**src/rtl/mem_arbiter_pkg.sv**
```systemverilog
// Shared definitions for the two-port memory arbiter.
// This package holds the FSM state encoding, the transfer size codes and the
// requester port ids used by mem_arbiter and its testbench.

package mem_arbiter_pkg;

   // Arbiter FSM states.
   typedef enum logic [1:0] {
      IDLE   = 2'd0,
      I_BUSY = 2'd1,
      D_BUSY = 2'd2,
      RESP   = 2'd3
   } arb_state_t;

   // Transfer size codes carried on d_size / m_size.
   localparam logic [1:0] SZ_BYTE = 2'b00;
   localparam logic [1:0] SZ_HALF = 2'b01;
   localparam logic [1:0] SZ_WORD = 2'b10;

   // Requester ids, also the encoding driven on err_port.
   localparam logic PORT_I = 1'b0;
   localparam logic PORT_D = 1'b1;

   // True while a memory transfer is outstanding.
   function automatic logic is_busy(arb_state_t s);
      return (s == I_BUSY) || (s == D_BUSY);
   endfunction

endpackage

```
**src/rtl/mem_arbiter_bus_timeout.sv**
```systemverilog
// Bus timeout counter for the memory arbiter.
// Counts BUSY cycles that pass without a memory ack and flags expiry in the
// cycle that completes the TIMEOUT_CYC-th such cycle, so the FSM can leave
// BUSY on that same edge. TIMEOUT_CYC = 0 disables the timeout entirely.
// Because en is only asserted while no ack is present, an ack in the final
// cycle suppresses expiry and the ack wins.

module bus_timeout #(
   parameter int TIMEOUT_CYC = 255
) (
   input  logic clk,
   input  logic rst,
   input  logic clr,
   input  logic en,
   output logic expired
);

   // The counter only has to reach TIMEOUT_CYC-1 before expiry fires.
   localparam int CW    = (TIMEOUT_CYC < 2) ? 1 : $clog2(TIMEOUT_CYC);
   localparam int LIMIT = (TIMEOUT_CYC > 0) ? TIMEOUT_CYC - 1 : 0;
   localparam logic [CW-1:0] LAST = CW'(LIMIT);

   logic [CW-1:0] count;

   // Clear on reset or while waiting to enter BUSY; count ack-less BUSY cycles.
   always_ff @(posedge clk) begin
      if (rst || clr) begin
         count <= '0;
      end else if (en && !expired) begin
         count <= count + CW'(1);
      end
   end

   assign expired = (TIMEOUT_CYC != 0) && en && (count == LAST);

endmodule

```
**src/rtl/mem_arbiter.sv**
```systemverilog
// Two-port memory arbiter: an instruction fetch port and a data load/store
// port share one memory port. Each transaction runs IDLE -> BUSY -> RESP,
// with the requester's ack_n pulsed low for one cycle in RESP. A bus
// timeout (bus_timeout sub-module) ends a BUSY state that never sees an ack
// and reports it on bus_err/err_port during RESP.
//
// Build option: define MEM_ARB_RR_EN to break simultaneous requests in
// favour of the port that was not granted last. Without it the data port
// always wins a tie and no last-grant state exists.

module mem_arbiter
   import mem_arbiter_pkg::*;
#(
   parameter int TIMEOUT_CYC = 255
) (
   input  logic        clk,
   input  logic        rst,

   input  logic        i_req,
   input  logic [31:0] i_addr,
   output logic [31:0] i_rdata,
   output logic        i_ack_n,

   input  logic        d_req,
   input  logic        d_write,
   input  logic [1:0]  d_size,
   input  logic [31:0] d_addr,
   input  logic [31:0] d_wdata,
   output logic [31:0] d_rdata,
   output logic        d_ack_n,

   output logic        m_req,
   output logic        m_write,
   output logic [1:0]  m_size,
   output logic [31:0] m_addr,
   output logic [31:0] m_wdata,
   input  logic [31:0] m_rdata,
   input  logic        m_ack_n,

   output logic        bus_err,
   output logic        err_port
);

   arb_state_t state;
   arb_state_t state_next;

   logic winner;
   logic timed_out;
   logic tie_to_d;
   logic grant_d;
   logic grant_i;
   logic busy;
   logic ack_seen;
   logic timer_clr;
   logic timer_en;
   logic expired;

`ifdef MEM_ARB_RR_EN
   logic last_grant;

   // A tie goes to data only when fetch was the port granted last.
   assign tie_to_d = (last_grant == PORT_I);

   // Remember which port took the most recent grant, starting from data.
   always_ff @(posedge clk) begin
      if (rst) begin
         last_grant <= PORT_D;
      end else if (state == IDLE && (grant_d || grant_i)) begin
         last_grant <= grant_d ? PORT_D : PORT_I;
      end
   end
`else
   assign tie_to_d = 1'b1;
`endif

   // Grant decisions are only acted upon in IDLE.
   assign grant_d = d_req && (!i_req || tie_to_d);
   assign grant_i = i_req && !grant_d;

   // Memory acks are only meaningful while a transfer is outstanding.
   assign busy     = is_busy(state);
   assign ack_seen = busy && !m_ack_n;

   assign timer_clr = (state == IDLE);
   assign timer_en  = busy && m_ack_n;

   bus_timeout #(
      .TIMEOUT_CYC (TIMEOUT_CYC)
   ) u_bus_timeout (
      .clk     (clk),
      .rst     (rst),
      .clr     (timer_clr),
      .en      (timer_en),
      .expired (expired)
   );

   // FSM state register; reset abandons any transfer in flight.
   always_ff @(posedge clk) begin
      if (rst) begin
         state <= IDLE;
      end else begin
         state <= state_next;
      end
   end

   // Next-state and handshake outputs; acks and error flags live only in RESP.
   always_comb begin
      state_next = state;
      m_req      = 1'b0;
      i_ack_n    = 1'b1;
      d_ack_n    = 1'b1;
      bus_err    = 1'b0;
      err_port   = 1'b0;
      case (state)
         IDLE: begin
            if (grant_d) begin
               state_next = D_BUSY;
            end else if (grant_i) begin
               state_next = I_BUSY;
            end
         end
         I_BUSY, D_BUSY: begin
            m_req = 1'b1;
            if (ack_seen || expired) begin
               state_next = RESP;
            end
         end
         RESP: begin
            state_next = IDLE;
            if (winner == PORT_D) begin
               d_ack_n = 1'b0;
            end else begin
               i_ack_n = 1'b0;
            end
            bus_err  = timed_out;
            err_port = timed_out && (winner == PORT_D);
         end
         default: begin
            state_next = IDLE;
         end
      endcase
   end

   // Latch the winning request into the memory port in IDLE, then capture
   // read data (or zero it on timeout) as BUSY ends. The m_* registers are
   // only loaded in IDLE, so they are stable for the whole BUSY phase.
   always_ff @(posedge clk) begin
      if (rst) begin
         m_write   <= 1'b0;
         m_size    <= 2'b00;
         m_addr    <= '0;
         m_wdata   <= '0;
         i_rdata   <= '0;
         d_rdata   <= '0;
         winner    <= PORT_D;
         timed_out <= 1'b0;
      end else begin
         case (state)
            IDLE: begin
               if (grant_d) begin
                  winner    <= PORT_D;
                  m_write   <= d_write;
                  m_size    <= d_size;
                  m_addr    <= d_addr;
                  m_wdata   <= d_write ? d_wdata : '0;
                  timed_out <= 1'b0;
               end else if (grant_i) begin
                  winner    <= PORT_I;
                  m_write   <= 1'b0;
                  m_size    <= SZ_WORD;
                  m_addr    <= i_addr;
                  m_wdata   <= '0;
                  timed_out <= 1'b0;
               end
            end
            I_BUSY, D_BUSY: begin
               if (ack_seen) begin
                  if (!m_write) begin
                     if (winner == PORT_D) begin
                        d_rdata <= m_rdata;
                     end else begin
                        i_rdata <= m_rdata;
                     end
                  end
               end else if (expired) begin
                  timed_out <= 1'b1;
                  if (winner == PORT_D) begin
                     d_rdata <= '0;
                  end else begin
                     i_rdata <= '0;
                  end
               end
            end
            default: begin
            end
         endcase
      end
   end

endmodule

```
**config.mk**
```make
export PLATFORM = asap7
export DESIGN_NAME = mem_arbiter
export DESIGN_NICKNAME = d
export VERILOG_FILES = /design/src/rtl/mem_arbiter_pkg.sv /design/src/rtl/mem_arbiter_bus_timeout.sv /design/src/rtl/mem_arbiter.sv
export SDC_FILE = /design/constraint.sdc
export NUM_CORES = 1
export LEC_CHECK = 0
export BUFFER_PORTS_ARGS = -buffer_cell BUFx4_ASAP7_75t_R
export CORE_MARGIN = 3
export CORE_UTILIZATION = 37
export CORNER = WC
export CTS_BUF_LIST = BUFx2_ASAP7_75t_R
export DETAILED_ROUTE_END_ITERATION = 10
export PLACE_DENSITY = 0.65
export REMOVE_ABC_BUFFERS = 1
export SETUP_SLACK_MARGIN = 10.0
export SKIP_LAST_GASP = 1
export SLEW_MARGIN = 20
export SYNTH_ARGS = -nofsm -noshare
export SYNTH_HDL_FRONTEND = slang
export SYNTH_SLANG_ARGS = --single-unit
```
**constraint.sdc**
```tcl
# times in ps, capacitances in fF
create_clock -name clk -period 395 [get_ports clk]
set_input_delay 79 -clock clk [delete_from_list [all_inputs] [get_ports clk]]
set_output_delay 79 -clock clk [all_outputs]
set_load 3 [all_outputs]
```
# Word level (Yosys, flattened, before mapping)

Cells that the tools add are included.

Output and inout port bits: 136
Logic and storage cells: 78
Register bits: 143
Input bits: 136

Add/subtract/negate cells: 1
Reduce and logical (&&, ||, !) cells: 22
Bitwise logic cells: 1
Equality and inequality tests: 9
Multiplexer cells: 35

Operator list:

| cell                  | number |
|---|---|
| $mux W32              | 15 |
| $mux W1               | 13 |
| $reduce_and A4 Y1     | 3 |
| $mux W2               | 5 |
| $add A8 B1 Y8 const B | 1 |
| $eq A8 B8 Y1 const B  | 1 |
| $ne A2 B2 Y1 const B  | 4 |
| $logic_and A1 B1 Y1   | 6 |
| $pmux W2 S3           | 1 |
| $reduce_bool A2 Y1    | 3 |
| $eq A2 B2 Y1 const B  | 2 |
| $reduce_and A2 Y1     | 2 |
| $logic_not A1 Y1      | 3 |
| $logic_or A1 B1 Y1    | 3 |
| $ne A3 B3 Y1 const B  | 1 |
| $eq A2 B1 Y1 const B  | 1 |
| $logic_not A2 Y1      | 1 |
| $pmux W1 S2           | 1 |
| $reduce_or A2 Y1      | 1 |
| $not A1 Y1            | 1 |

# Depth between registers and ports, before layout

Depth in word-level cells: 7
Gate-level depth with buffers: 7
Mapped depth without buffers: 5

# Hierarchy

From an unflattened synthesis, not the netlist that was laid out.

Cell total of the unflattened synthesis: 830
Area total of the unflattened synthesis: 100.704 µm²

Modules (own cells, without submodules):

| module      | sequential area each (µm²) | instances | cells each | area an instance (µm²) |
|---|---|---|---|---|
| mem_arbiter | 39.366                     | 1         | 790        | 95.207 |
| bus_timeout | 2.333                      | 1         | 40         | 5.497 |

# Least setup slack after synthesis

No wires, ideal clock.

Path type: register to register
Start point: register u_bus_timeout.count[4]
End point: register i_rdata[11]
Period minus slack after synthesis: 393.2 ps
Slack: 1.8 ps
Buffers on the path: 2
Stages on the path, launching flop included: 7
Library setup time: 8.2 ps
Required time: 386.8 ps
Arrival: 384.9 ps
Path through: DFFHQNx1 -> OR3x1 -> OR5x1 -> AO21x2 -> BUFx6f -> AO32x1 -> BUFx3

Word-level cells in the longest chain between the ends: 4

RTL lines:

| item                         | RTL line                      | source |
|---|---|---|
| start: declaration           | mem_arbiter_bus_timeout.sv:23 | `logic [CW-1:0] count;` |
| start signal: assignment     | mem_arbiter_bus_timeout.sv:30 | `count <= count + CW'(1);` |
| $eq A8 B8 Y1                 | mem_arbiter_bus_timeout.sv:34 | `assign expired = (TIMEOUT_CYC != 0) && en && (count == LAST);` |
| $logic_and A1 B1 Y1          | mem_arbiter_bus_timeout.sv:34 |  |
| $reduce_bool A2 Y1 (no line) | -                             |  |
| $reduce_and A4 Y1 (no line)  | -                             |  |
| end signal: assignment       | mem_arbiter.sv:182            | `i_rdata <= m_rdata;` |
| end: declaration             | mem_arbiter.sv:21             | `output logic [31:0] i_rdata,` |

No other way between the ends.
A chain may end at the register's enable or synchronous reset.

# Final worst setup path

Start point: register state[0]
End point: register i_rdata[7]

Word-level cells in the longest chain between the ends: 6
Elaborated cells on any way between the ends: 11
Those cells by class: 3 x eq/ne; 1 x mux; 7 x reduce/logical

RTL lines:

| item                                                | RTL line                                  | source |
|---|---|---|
| start: declaration                                  | mem_arbiter.sv:44                         | `arb_state_t state;` |
| start signal: assignment                            | mem_arbiter.sv:102                        | `state <= state_next;` |
| $eq A2 B1 Y1 / $eq A2 B2 Y1 (equally long branches) | mem_arbiter_pkg.sv:26, mem_arbiter.sv:158 |  |
| $logic_or A1 B1 Y1                                  | mem_arbiter_pkg.sv:26                     | `return (s == I_BUSY) \|\| (s == D_BUSY);` |
| $logic_and A1 B1 Y1                                 | mem_arbiter.sv:85                         | `assign timer_en = busy && m_ack_n;` |
| $logic_and A1 B1 Y1                                 | mem_arbiter_bus_timeout.sv:34             |  |
| $reduce_bool A2 Y1 (no line)                        | -                                         |  |
| $reduce_and A4 Y1 (no line)                         | -                                         |  |

Parallel ways exist; a longest one is shown, timed or not.

==> run_results.csv <==
group,metric,value,unit
clock_tree,cts_tree,"done",
finish,fin_area,134,µm²
power,clockPowerShare,20.2,%
sta,tns,-3520,ps
route,routed-wl-m4,437,µm
floorplanning,num_rows,58,
sta,final.period_utilization,115,%
setup_path,worstPathRequired,498,ps
power,p_per_area,7130,nW/µm²
finish,drive_gt1_share,56.7,%
finish,areaGrowthSynthToFinish,40.2,%
finish,layout_common_cells,"219 x BUFx4, 147 x BUFx2, 143 x DFFHQNx1",
route,routed_via_density,6.37,
finish,final_common_cell,"BUFx4",
setup_path,r2r_setup_slack,-58,ps
route,m2Wirelength,992,µm
route,dr.pass1.iters,4,
route,antenna_left,0,
sta,fmax,2210,MHz
power,ir_drop,2.64,mV
setup_path,r2r_start,"state[0]",
floorplanning,die_w,22.1,µm
sta,worst_pin_slew,141,ps
sta,drv_slew,0,
logic_synthesis,ys.warnings.count,1,
floorplanning,ios,272,
setup_path,crit_top_cell,"BUFx2",
finish,antennaDiodeCount,0,
worst_hold_path,hold_path.class,"in -> reg",
route,route.vias.total,7834,
power,p_sw_share,33.0,%
global_routing,grt_overflow,0,
power,p_switching,316,µW
logic_synthesis,synth.largest_area_cell,"DFFHQNx1",
finish,finalCoreUtilization,53.5,%
route,drc,0,
setup_path,worst-path-buf-inv,4,
logic_synthesis,synth_area_leaders,"DFFHQNx1 43%, AO32x1 12%, AND2x2 9.1%",
clock_tree,root_buffer,"BUFx2",
setup_path,slowest_stage,"DFFHQNx1",
floorplanning,core,251,µm²
finish,fillers,1324,
place,place_area,118,µm²
logic_synthesis,yosys.area.top_type_share,43.5,%
place,port_buffers,271,
setup_path,critPathMaxFanout,8,
place,dp.cells,1061,
place,routabilityCongestion,0.538,
floorplanning,die_y,22.1,µm
logic_synthesis,syn_inst,788,
sta,setup_slack,-57.9,ps
clock_tree,cts.path.max_buffers,2,
clock_tree,numCtsBuffers,17,
global_routing,grt_max_degree,42,
run_status,failed_checks,"setup timing",
power,pwr-share-seq,42.4,%
sta,skew,13.7,ps
global_routing,grt_use_total,6.72,%
setup_path,cpPeakStageDelay,97,ps
sta,finalSetupViolations,116,
setup_path,crit_type,"reg -> reg",
route,post_drt_wl_per_cell,2.48,µm
clock_tree,clock-sinks,143,
place,hpwl,2230,µm
sta,min_period,453,ps
route,wl_m3,1300,µm
power,leakagePower,2010,nW
power,combPwrFrac,37.4,%
global_routing,grt_pass1_wl,4000,µm
setup_path,reg2reg_to,"i_rdata[7]",
setup_path,cp-start-kind,"flip-flop",
flow_run,maxCapViolCount,0,
logic_synthesis,synth_area,95.9,µm²
floorplanning,dieArea,488,µm²
worst_hold_path,min_to,"m_size[0]",
place,pre_cts_ws,25.1,ps
setup_path,path_cells,"BUFx2 -> XNOR2x2 -> BUFx2 -> OR3x1 -> NOR2x2 -> BUFx3 -> BUFx6f -> AO22x1",
route,routed_wl,3050,µm
logic_synthesis,netlist-cell-type-count,28,
clock_tree,clk_latency,130,ps
sta,max_slew_margin,56.1,%
sta,hold_viol_final,0,
power,internal_power,640,µW
floorplanning,start_util,38.2,%
setup_path,end_kind,"flip-flop",
worst_hold_path,holdPathStages,3,
setup_path,critPathTopFamily,"buffers and inverters",
logic_synthesis,ys_seq_elements,143,
setup_path,reg2reg_depth,8,
logic_synthesis,avgSynthCellArea,0.122,µm²
clock_tree,path_clk_slew,62,ps
worst_hold_path,hp-start,"d_size[0]",
run_status,run_status,"finished with violations",
clock_tree,h-tree-depth,4,
finish,finalNetCount,1237,
global_routing,grt_pass1_vias,6667,
sta,rsz0062_at_grt,"true",
setup_path,cp.arrival,556,ps
logic_synthesis,yosysSeqAreaShare,43.5,%
finish,fin_cells,1230,
route,drt_iter0_markers,213,
cell families (layout without fill, tap and decap cells):
| kind of cell | Yosys count | in the layout | share of synthesized area [%] |
|---|---|---|---|
| xor gates and xnor gates | 2 | 2 | 0.334 |
| buffers and inverters | 293 | 618 | 19.4 |
| and+or+nand+nor | 168 | 168 | 15.5 |
| DFF | 143 | 143 | 43.5 |
| AOI/OAI and AO/OA | 182 | 183 | 21.3 |
worst register-to-register path: cells and delay by family (launching register included):
kind                   cells  stage delay (ps)
AND/OR/NAND/NOR            2              102
flip-flops                 1               97
buffers and inverters      4              139
XOR/XNOR                   1               58
AO/OA/AOI/OAI              1               34
sequential cells by signal, summed over array words and instances, names as in the netlist:
register and cells:
timed_out 1, state 2, m_write 1, d_rdata 32, u_bus_timeout.count 8, m_wdata 32
winner 1, m_addr 32, i_rdata 32, m_size 2
Yosys cell counts, drive strengths merged:
master / n
NAND2: 38
OR5: 2
OA211: 35
OA21: 3
OR2: 2
AO21: 36
NOR2: 6
AND3: 7
OA33: 1
AO32: 95
OR4: 4
OR3: 8
AO22: 2
XOR2: 1
OAI21: 6
AOI211: 2
AOI221: 1
BUF: 152
XNOR2: 1
AOI21: 1
INV: 141
DFFHQN: 143
AND2: 101
stage by stage:
stage | hold slack, ps | power [mW]
after floorplan | 75.5 | 0.594
after global placement | 90.3 | 0.711
after detailed placement | 88.9 | 0.711
after CTS | 0.0487 | 0.901
after global routing | 0.884 | 0.993
final | 15.6 | 0.958
power by group through the flow:
stage | Sequential, mW | Combinational [mW] | Clock, mW
after floorplan | 0.424 | 0.170 | 0
after global placement | 0.422 | 0.289 | 0
after detailed placement | 0.423 | 0.289 | 0
after CTS | 0.408 | 0.297 | 0.196
after global routing | 0.408 | 0.377 | 0.207
final | 0.406 | 0.359 | 0.193
repair_timing:
action,CTS,global route
hold endpoints to repair,10,88
gates cloned,0,15
endpoints found under the setup margin,6,206
hold buffers,7,62
setup buffers,7,46
resized for setup,14,107
pin swaps,0,5
how the worst max path moves through the flow:
stage / start / endpoint / slack [ps] / depth (start not counted)
global route: winner / err_port / -76 / 4
finish: state[0] / i_rdata[7] / -58 / 8
detailed placement: state[1] / m_wdata[7] / 25 / 6
global placement: state[1] / m_wdata[17] / 26 / 6
CTS: state[0] / err_port / -62 / 4
floorplan: d_req / m_size[0] / -281 / 3
final cells by class:
class                   instances  area (µm²)  area share [%]
clock buffers                  18        1.31           0.976
clock inverters                14        1.97            1.46
inverters                     141        6.27            4.66
multi-input cells             353        35.9            26.7
flip-flops and latches        143        41.7            31.0
well taps                     116        3.38            2.52
repair buffers                445        43.9            32.6
per-layer routing:
metal	track usage, %	up-vias	share of wire, %
M5	5.28	0	10
M4	5.33	203	14
M1	-	3155	-
M2	11.8	3982	33
M6	0	0	0
M7	0	-	0
M3	11.3	494	43
(Power assumes the default switching activity.)
